==> src/rtl/dp_rr_arbiter.sv <==
// Round-robin arbiter/sequencer driving the shared A/B/C datapath with a timed enable window.
// Optional: define GRANT_COUNT_EN to add the saturating 8-bit grant_cnt output.
module dp_rr_arbiter #(
  parameter int NREQ        = 4,
  parameter int HOLD_CYCLES = 2
) (
  input  logic                clk,
  input  logic                reset,
  input  logic [NREQ-1:0]     req,
  input  logic [3*NREQ-1:0]   code_in,
  output logic [NREQ-1:0]     gnt,
  output logic [2:0]          dp_abc,
  output logic                dp_en,
  output logic                busy
`ifdef GRANT_COUNT_EN
  ,
  output logic [7:0]          grant_cnt
`endif
);

  // A hold of zero would never enable the datapath, so it is promoted to one cycle
  localparam int HOLD_EFF = (HOLD_CYCLES < 1) ? 1 : HOLD_CYCLES;
  localparam int CW       = $clog2(HOLD_EFF + 1);
  localparam int PW       = (NREQ > 1) ? $clog2(NREQ) : 1;
  localparam logic [CW-1:0] HOLD_MAX = CW'(HOLD_EFF);

  typedef enum logic [1:0] {
    S_IDLE,
    S_DRIVE,
    S_RELEASE
  } state_t;

  state_t          r_state, w_state_next;
  logic [NREQ-1:0] r_gnt, w_gnt_next;
  logic [2:0]      r_abc, w_abc_next;
  logic            r_en, w_en_next;
  logic            r_busy, w_busy_next;
  logic [CW-1:0]   r_cnt, w_cnt_next;
  logic [PW-1:0]   r_ptr, w_ptr_next;
  logic [PW-1:0]   r_win, w_win_next;

  logic [2:0]      w_codes [NREQ];
  logic            w_found;
  logic [PW-1:0]   w_win;

  for (genvar gi = 0; gi < NREQ; gi++) begin : g_code
    assign w_codes[gi] = code_in[3*gi +: 3];
  end

  // First requester found after the pointer, wrapping modulo NREQ
  always_comb begin
    int idx;
    idx     = 0;
    w_found = 1'b0;
    w_win   = '0;
    for (int k = 1; k <= NREQ; k++) begin
      idx = (int'(r_ptr) + k) % NREQ;
      if (!w_found && req[PW'(idx)]) begin
        w_found = 1'b1;
        w_win   = PW'(idx);
      end
    end
  end

  always_comb begin
    w_state_next = r_state;
    w_gnt_next   = r_gnt;
    w_abc_next   = r_abc;
    w_en_next    = r_en;
    w_busy_next  = r_busy;
    w_cnt_next   = r_cnt;
    w_ptr_next   = r_ptr;
    w_win_next   = r_win;
    case (r_state)
      S_IDLE: begin
        w_busy_next = 1'b0;
        if (w_found) begin
          w_state_next = S_DRIVE;
          w_gnt_next   = {{(NREQ-1){1'b0}}, 1'b1} << w_win;
          w_abc_next   = w_codes[w_win];
          w_en_next    = 1'b1;
          w_busy_next  = 1'b1;
          w_cnt_next   = CW'(1);
          w_win_next   = w_win;
        end
      end
      S_DRIVE: begin
        // Abort and normal completion both leave through RELEASE
        if (!req[r_win] || (r_cnt >= HOLD_MAX)) begin
          w_state_next = S_RELEASE;
          w_gnt_next   = '0;
          w_en_next    = 1'b0;
          w_ptr_next   = r_win;
        end else begin
          w_cnt_next = r_cnt + CW'(1);
        end
      end
      S_RELEASE: begin
        w_state_next = S_IDLE;
        w_busy_next  = 1'b0;
        w_cnt_next   = '0;
      end
      default: begin
        w_state_next = S_IDLE;
        w_gnt_next   = '0;
        w_en_next    = 1'b0;
        w_busy_next  = 1'b0;
        w_cnt_next   = '0;
      end
    endcase
  end

  always_ff @(posedge clk or negedge reset) begin
    if (!reset) begin
      r_state <= S_IDLE;
      r_gnt   <= '0;
      r_abc   <= 3'b000;
      r_en    <= 1'b0;
      r_busy  <= 1'b0;
      r_cnt   <= '0;
      r_ptr   <= PW'(NREQ - 1);
      r_win   <= '0;
    end else begin
      r_state <= w_state_next;
      r_gnt   <= w_gnt_next;
      r_abc   <= w_abc_next;
      r_en    <= w_en_next;
      r_busy  <= w_busy_next;
      r_cnt   <= w_cnt_next;
      r_ptr   <= w_ptr_next;
      r_win   <= w_win_next;
    end
  end

  assign gnt    = r_gnt;
  assign dp_abc = r_abc;
  assign dp_en  = r_en;
  assign busy   = r_busy;

`ifdef GRANT_COUNT_EN
  logic [7:0] r_gcnt;

  always_ff @(posedge clk or negedge reset) begin
    if (!reset) begin
      r_gcnt <= 8'h00;
    end else if ((r_state == S_IDLE) && w_found && (r_gcnt != 8'hFF)) begin
      r_gcnt <= r_gcnt + 8'h01;
    end
  end

  assign grant_cnt = r_gcnt;
`endif

endmodule
==> config.mk <==
export PLATFORM = ihp-sg13g2
export DESIGN_NAME = dp_rr_arbiter
export DESIGN_NICKNAME = d
export VERILOG_FILES = /design/src/rtl/dp_rr_arbiter.sv
export SDC_FILE = /design/constraint.sdc
export NUM_CORES = 1
export LEC_CHECK = 0
export BUFFER_PORTS_ARGS = -buffer_cell sg13g2_buf_4
export CELL_PAD_IN_SITES_DETAIL_PLACEMENT = 1
export CELL_PAD_IN_SITES_GLOBAL_PLACEMENT = 1
export CORE_MARGIN = 20
export CORE_UTILIZATION = 41
export DETAILED_ROUTE_END_ITERATION = 10
export PLACE_DENSITY = 0.81
export SLEW_MARGIN = 10
export SYNTH_ARGS = -nofsm -noshare
export SYNTH_HDL_FRONTEND = slang
export SYNTH_SLANG_ARGS = --single-unit
==> constraint.sdc <==
create_clock -name clk -period 1.2 [get_ports clk]
set_input_delay 0.06 -clock clk [delete_from_list [all_inputs] [get_ports clk]]
set_output_delay 0.06 -clock clk [all_outputs]
set_load 0.05 [all_outputs]
==> results_dict.tcl, run 1 <==
set metrics [dict create \
    dp_hpwl_um 2908 \
    drt_iter0_markers 45 \
    p_leak_nw 108.5 \
    numClockSinks 17 \
    worstPathArrival_ps 1190 \
    fmax_ghz 0.9020 \
    ys_warn_count 1 \
    final_area_mm2 0.002123 \
    syn_area_mm2 0.001655 \
    ys_types 26 \
    io_buffers 26 \
    first_pass_iters 4 \
    syn_avg_cell_area_um2 17.79 \
    grt_setup_unrepaired "no" \
    vias 761 \
    antenna_found_initial 0 \
    yosysTopAreaCell "dfrbpq_1" \
    wl_per_cell_um 27.31 \
    setup_viol 0 \
    grt_pass1_vias 861 \
    synth.area.top_cells "dfrbpq_1 50%, mux2_1 7.7%, nand2_1 4.4%" \
    fp.dieW_um 103.5 \
    irDropWorstVdd_uv 6678 \
    tap_cells 0 \
    slew_viol_final 0 \
    die-area_mm2 0.01072 \
    grtUsageTotal 0.05205 \
    drv_fanout 0 \
    worst-setup-path-type "flip-flop to flip-flop" \
    place.gp.congestion 0.5452 \
    cts_buffers 5 \
    synthCells 93 \
    fin_crit_ps 1109 \
    num_antenna_cells 0 \
    synth_top_cell_area_share 0.5033 \
    cts_setup_buffers 0 \
    finalNetCount 150 \
    r2r-start "r_ptr[1]" \
    overflow 0 \
    powerDensity_mw_per_mm2 1214 \
    grt_max_degree 9 \
    cts_max_level 2 \
    core_mm2 0.003832 \
    fin_crit_sh 0.9239 \
    placed_area_mm2 0.002054 \
    worst_r2r_path_depth 6 \
    skew_ps 5.419 \
    synth-seq-cells 17 \
    areaGrowthSynthToFinish_pct 28.29 \
    tns_ps 0 \
    finalHoldViolCount 0 \
    critPathLaunchType "flip-flop" \
    drc 0 \
    grt_pass1_wl_um 5788 \
    critPathMaxFanout 7 \
    crit_required_ps 1280 \
    hold_class "primary input to asynchronous set/reset pin" \
    cts_tree "done" \
    drive_gt1_frac 0.3158 \
    cap_viol_max_count 0 \
    ys_seq_area_frac 0.5033 \
    run_status "finished clean" \
    clock_latency_ps 190 \
    fill_cells 260 \
    viasPerCell 5.722 \
    start_util 0.4318 \
    relSlewSlack 0.9117 \
    cp-end-kind "flip-flop" \
    io_pins 27 \
    r2r_slack_ps 90 \
    die_h_um 103.5 \
    tightest_slew_ps 221.3 \
    row_count 16 \
    timing.rr.end "dp_abc[1]" \
    synthesis.nets 111 \
    clkTransAtPathRegs_ps 60 \
    cts_buffer_depth 2 \
    wirelength_um 3632 \
    cts_root_buffer "buf_2" \
    ant_nets 0 \
]
[stage by stage]
| stage | cells | power, mW | utilization | setup WS [ps] | hold slack [ps] |
|---|---|---|---|---|---|
| after floorplan | 93 | 2.011 | - | 199.8 | 157.0 |
| after global placement | 125 | 2.309 | 0.5360 | 139.5 | 243.3 |
| after detailed placement | 125 | 2.353 | 0.5360 | 59.62 | 244.5 |
| after CTS | 133 | 2.595 | 0.5521 | 20.34 | 38.06 |
| after global routing | 133 | 2.730 | 0.5540 | 26.82 | 15.53 |
| final | 133 | 2.578 | 0.5540 | 91.35 | 43.37 |
[layout make-up]
cell class | count | area [um2] | area share
clock buffer | 5 | 45.36 | 0.02137
clock inverter | 3 | 16.33 | 0.007692
inverter | 5 | 27.22 | 0.01282
multi-input combinational | 69 | 763.9 | 0.3598
sequential | 17 | 832.8 | 0.3923
timing repair buffer | 34 | 437.3 | 0.2060
[cell families (layout without fill, tap and decap cells)]
kind of cell | Yosys count | after routing | share of synthesized area
AND/OR/NAND/NOR | 39 | 39 | 0.2182
AO/OA/AOI/OAI | 21 | 21 | 0.1304
flip-flops | 17 | 17 | 0.5033
multiplexers | 8 | 8 | 0.09979
buffers and inverters | 7 | 47 | 0.03948
XOR/XNOR | 1 | 1 | 0.008773
[how the worst max path moves through the flow]
stage	slack, ps	depth (start not counted)	endpoint	start
6_report	90	6	dp_abc[1]	r_ptr[1]
5_1_grt	30	7	dp_abc[2]	r_ptr[1]
4_1_cts	20	6	dp_abc[1]	r_ptr[1]
3_5_place_dp	60	6	dp_abc[1]	r_ptr[1]
3_3_place_gp	140	6	dp_abc[1]	r_ptr[1]
2_1_floorplan	200	6	gnt[2]	r_win[1]
[cells in the final DEF, fill, tap and decap left out]
cell and n:
a21o_1 2, a21oi_1 7, a21oi_2 1, a221oi_1 1
a22oi_1 4, buf_1 7, buf_2 6, buf_4 26
dfrbpq_1 17, inv_1 8, mux2_1 7, mux4_1 1
nand2_1 10, nand2_2 1, nand2b_1 3, nand3_1 2
nand3b_1 2, nor2_1 8, nor2_2 2, nor2b_1 3
nor2b_2 4, nor3_1 1, nor3_2 1, nor4_2 1
o21ai_1 6, or2_1 1, xnor2_1 1
[power by group]
group	total [mW]	switching, mW	internal [mW]
Sequential	1.24	0.123	1.12
Combinational	1.11	0.622	0.485
Clock	0.227	0.137	0.0903
Total	2.58	0.881	1.70
[cells in the mapped netlist]
| cell type | n |
|---|---|
| xnor2_1 | 1 |
| nor3_1 | 1 |
| nor2b_2 | 3 |
| nor4_2 | 1 |
| a21oi_1 | 7 |
| a21oi_2 | 1 |
| o21ai_1 | 6 |
| a21o_1 | 2 |
| inv_1 | 5 |
| nand2_2 | 1 |
| buf_4 | 1 |
| nor3_2 | 1 |
| mux2_1 | 7 |
| or2_1 | 1 |
| a22oi_1 | 4 |
| nor2_2 | 1 |
| dfrbpq_1 | 17 |
| nand3_1 | 2 |
| a221oi_1 | 1 |
| nand3b_1 | 2 |
| nor2b_1 | 4 |
| buf_8 | 1 |
| nand2_1 | 10 |
| mux4_1 | 1 |
| nand2b_1 | 3 |
| nor2_1 | 9 |
[sequential cells by signal (all words and copies together), names as in the netlist]
| register | flops |
|---|---|
| r_cnt | 2 |
| dp_en | 1 |
| r_win | 2 |
| r_state | 2 |
| r_ptr | 2 |
| gnt | 4 |
| busy | 1 |
| dp_abc | 3 |
[per-layer routing]
| layer | track usage | wire, um | vias to the layer above |
|---|---|---|---|
| Metal1 | - | - | 412 |
| Metal2 | 0.1457 | 2173 | 343 |
| Metal3 | 0.06993 | 1391 | 6 |
| Metal4 | 0.003665 | 67 | 0 |
| Metal5 | 0 | 0 | - |
[worst max-delay path, cell delays in order, from the launching register on]
cell	delay (ps)
dfrbpq_1	260
mux2_1	190
a22oi_1	100
o21ai_1	110
nor2_2	150
nor2b_1	140
nor3_1	40
[timing repair]
action / 4_1_cts / 5_1_grt
setup endpoints to repair: 0 / 5
hold buffers: 0 / 0
gates resized for setup: 0 / 2
No activity file was read; power rests on OpenSTA's default activity.
==> run 2, diff against run 1 <==
--- a/config.mk
+++ b/config.mk
@@ -11,7 +11,7 @@
 export CORE_MARGIN = 20
 export CORE_UTILIZATION = 41
 export DETAILED_ROUTE_END_ITERATION = 10
-export PLACE_DENSITY = 0.81
+export PLACE_DENSITY = 0.84
 export SLEW_MARGIN = 10
 export SYNTH_ARGS = -nofsm -noshare
 export SYNTH_HDL_FRONTEND = slang
==> run 2 against run 1 <==
Combinational power about the same; cell count grew 1.5%; sequential power barely moved; via count up 3.9%; first-iteration DRC count shrank 42%; design area is 0.60% higher; utilization increased by 0.33 points; global-route usage is 0.23 points lower; count of clock-buffer cells in the layout unchanged; power decreased by 0.34%; die area stayed put; worst setup slack improved by 6.6 ps; largest cell class unchanged.
==> results_dict.tcl, run 2 (synthesized netlist as in run 1, its figures left out) <==
set metrics [dict create \
    critPathLaunchType "flip-flop" \
    clock_latency_ps 190 \
    worst_r2r_path_depth 7 \
    grt_pass1_vias 877 \
    critPathTopFamily "simple AND/OR/NAND/NOR gates" \
    grt_pass1_wl_um 5745 \
    drv_fanout 0 \
    holdWs_ps 37.58 \
    finalHoldViolCount 0 \
    cts_tree "done" \
    worst-setup-path-type "flip-flop to flip-flop" \
    grt_setup_unrepaired "no" \
    drive_gt1_frac 0.3111 \
    cts_max_level 2 \
    highest_layer "Metal4" \
    wl_metal4_um 6 \
    fin_crit_sh 0.9184 \
    final_common_cell "buf_4" \
    finalNetCount 152 \
    slowest_stage "dfrbpq_1" \
    run_status "finished clean" \
    wl_per_cell_um 25.95 \
    drc 0 \
    cap_viol_max_count 0 \
    crit_chain "nand3b_1 > nand3_1 > nand3_1 > buf_2 > mux2_1 > a22oi_1 > nand2_1" \
    ant_nets 0 \
    critPathMaxFanout 8 \
    tap_cells 0 \
    fmax_ghz 0.9074 \
    slew_viol_final 0 \
    final_area_mm2 0.002136 \
    place.gp.congestion 0.5444 \
    io_pins 27 \
    dr_wl_metal3_um 1566 \
    clkTransAtPathRegs_ps 60 \
    die-area_mm2 0.01072 \
    antenna_found_initial 0 \
    tns_ps 0 \
    first_pass_iters 2 \
    p_leak_nw 104.8 \
    vias 791 \
    row_count 16 \
    cp-end-kind "flip-flop" \
    skew_ps 8.102 \
    areaGrowthSynthToFinish_pct 29.06 \
    setup_viol 0 \
    worstPathArrival_ps 1180 \
    cp_common_cell "nand3_1" \
    viasPerCell 5.859 \
    path_buf_inv 1 \
    num_antenna_cells 0 \
    hold_class "primary input to asynchronous set/reset pin" \
    grt_max_degree 9 \
    dp_hpwl_um 2831 \
    overflow 0 \
    powerDensity_mw_per_mm2 1203 \
    start_util 0.4318 \
    placed_area_mm2 0.002054 \
    ctsHoldBuffers 0 \
    numClockSinks 17 \
    fp.dieW_um 103.5 \
    grtUsageTotal 0.04970 \
    cts_buffer_depth 2 \
    largest_reg_flops 4 \
    slowest_delay_ps 260 \
    core_mm2 0.003832 \
    irDropWorstVdd_uv 6863 \
    final_cells 135 \
    final_cell_mix "26 x buf_4, 16 x dfrbpq_1, 10 x nand2_1, 9 x buf_1" \
    crit_required_ps 1280 \
    wl_metal2_um 1930 \
    drt_iter0_markers 26 \
    tightest_slew_ps 241.2 \
    io_buffers 26 \
    cts_root_buffer "buf_2" \
    relSlewSlack 0.9038 \
    placed_cells 125 \
    die_h_um 103.5 \
    wirelength_um 3503 \
    cts_buffers 5 \
    cp.depth 7 \
    fin_crit_ps 1102 \
]
## run 2: final timing paths
check | startpoint | endpoint | slack (ps)
min in group clk | code_in[1] | dp_abc[1] | 160
max | r_ptr[1] | dp_abc[2] | 100
min | reset | gnt[2] | 40
max in group asynchronous | reset | r_ptr[0] | 860
max reg2reg | r_ptr[1] | dp_abc[2] | 100
min reg2reg | dp_abc[2] | dp_abc[2] | 300
## run 2: layout make-up
class / count / area (um2)
fillers: 268 / 1696
clock buffers: 5 / 45.36
flip-flops and latches: 17 / 834.6
repair buffers: 36 / 451.8
multi-input cells: 69 / 760.2
inverters: 5 / 27.22
clock inverters: 3 / 16.33
## run 2: stage by stage
stage / util / worst slack (ps) / power [mW]
final: 0.5573 / 97.95 / 2.569
after global routing: 0.5573 / 2.796 / 2.722
after CTS: 0.5521 / 78.78 / 2.572
after detailed placement: 0.5360 / 89.21 / 2.341
after global placement: 0.5360 / 133.1 / 2.305
after floorplan: - / 199.8 / 2.011
## run 2: repair_timing
item | 4_1_cts | 5_1_grt
endpoints found under the setup margin | 0 | 5
setup buffers | 0 | 2
gates resized for setup | 0 | 2
## run 2: routing by layer
layer | vias to the layer above | GRT usage
Metal1 | 421 | -
Metal2 | 368 | 0.1273
Metal3 | 2 | 0.07804
Metal4 | 0 | 0
Metal5 | - | 0
## run 2: report_power, final
part / internal, mW / switching (mW)
clock network: 0.0906 / 0.143
registers: 1.12 / 0.119
logic: 0.490 / 0.604
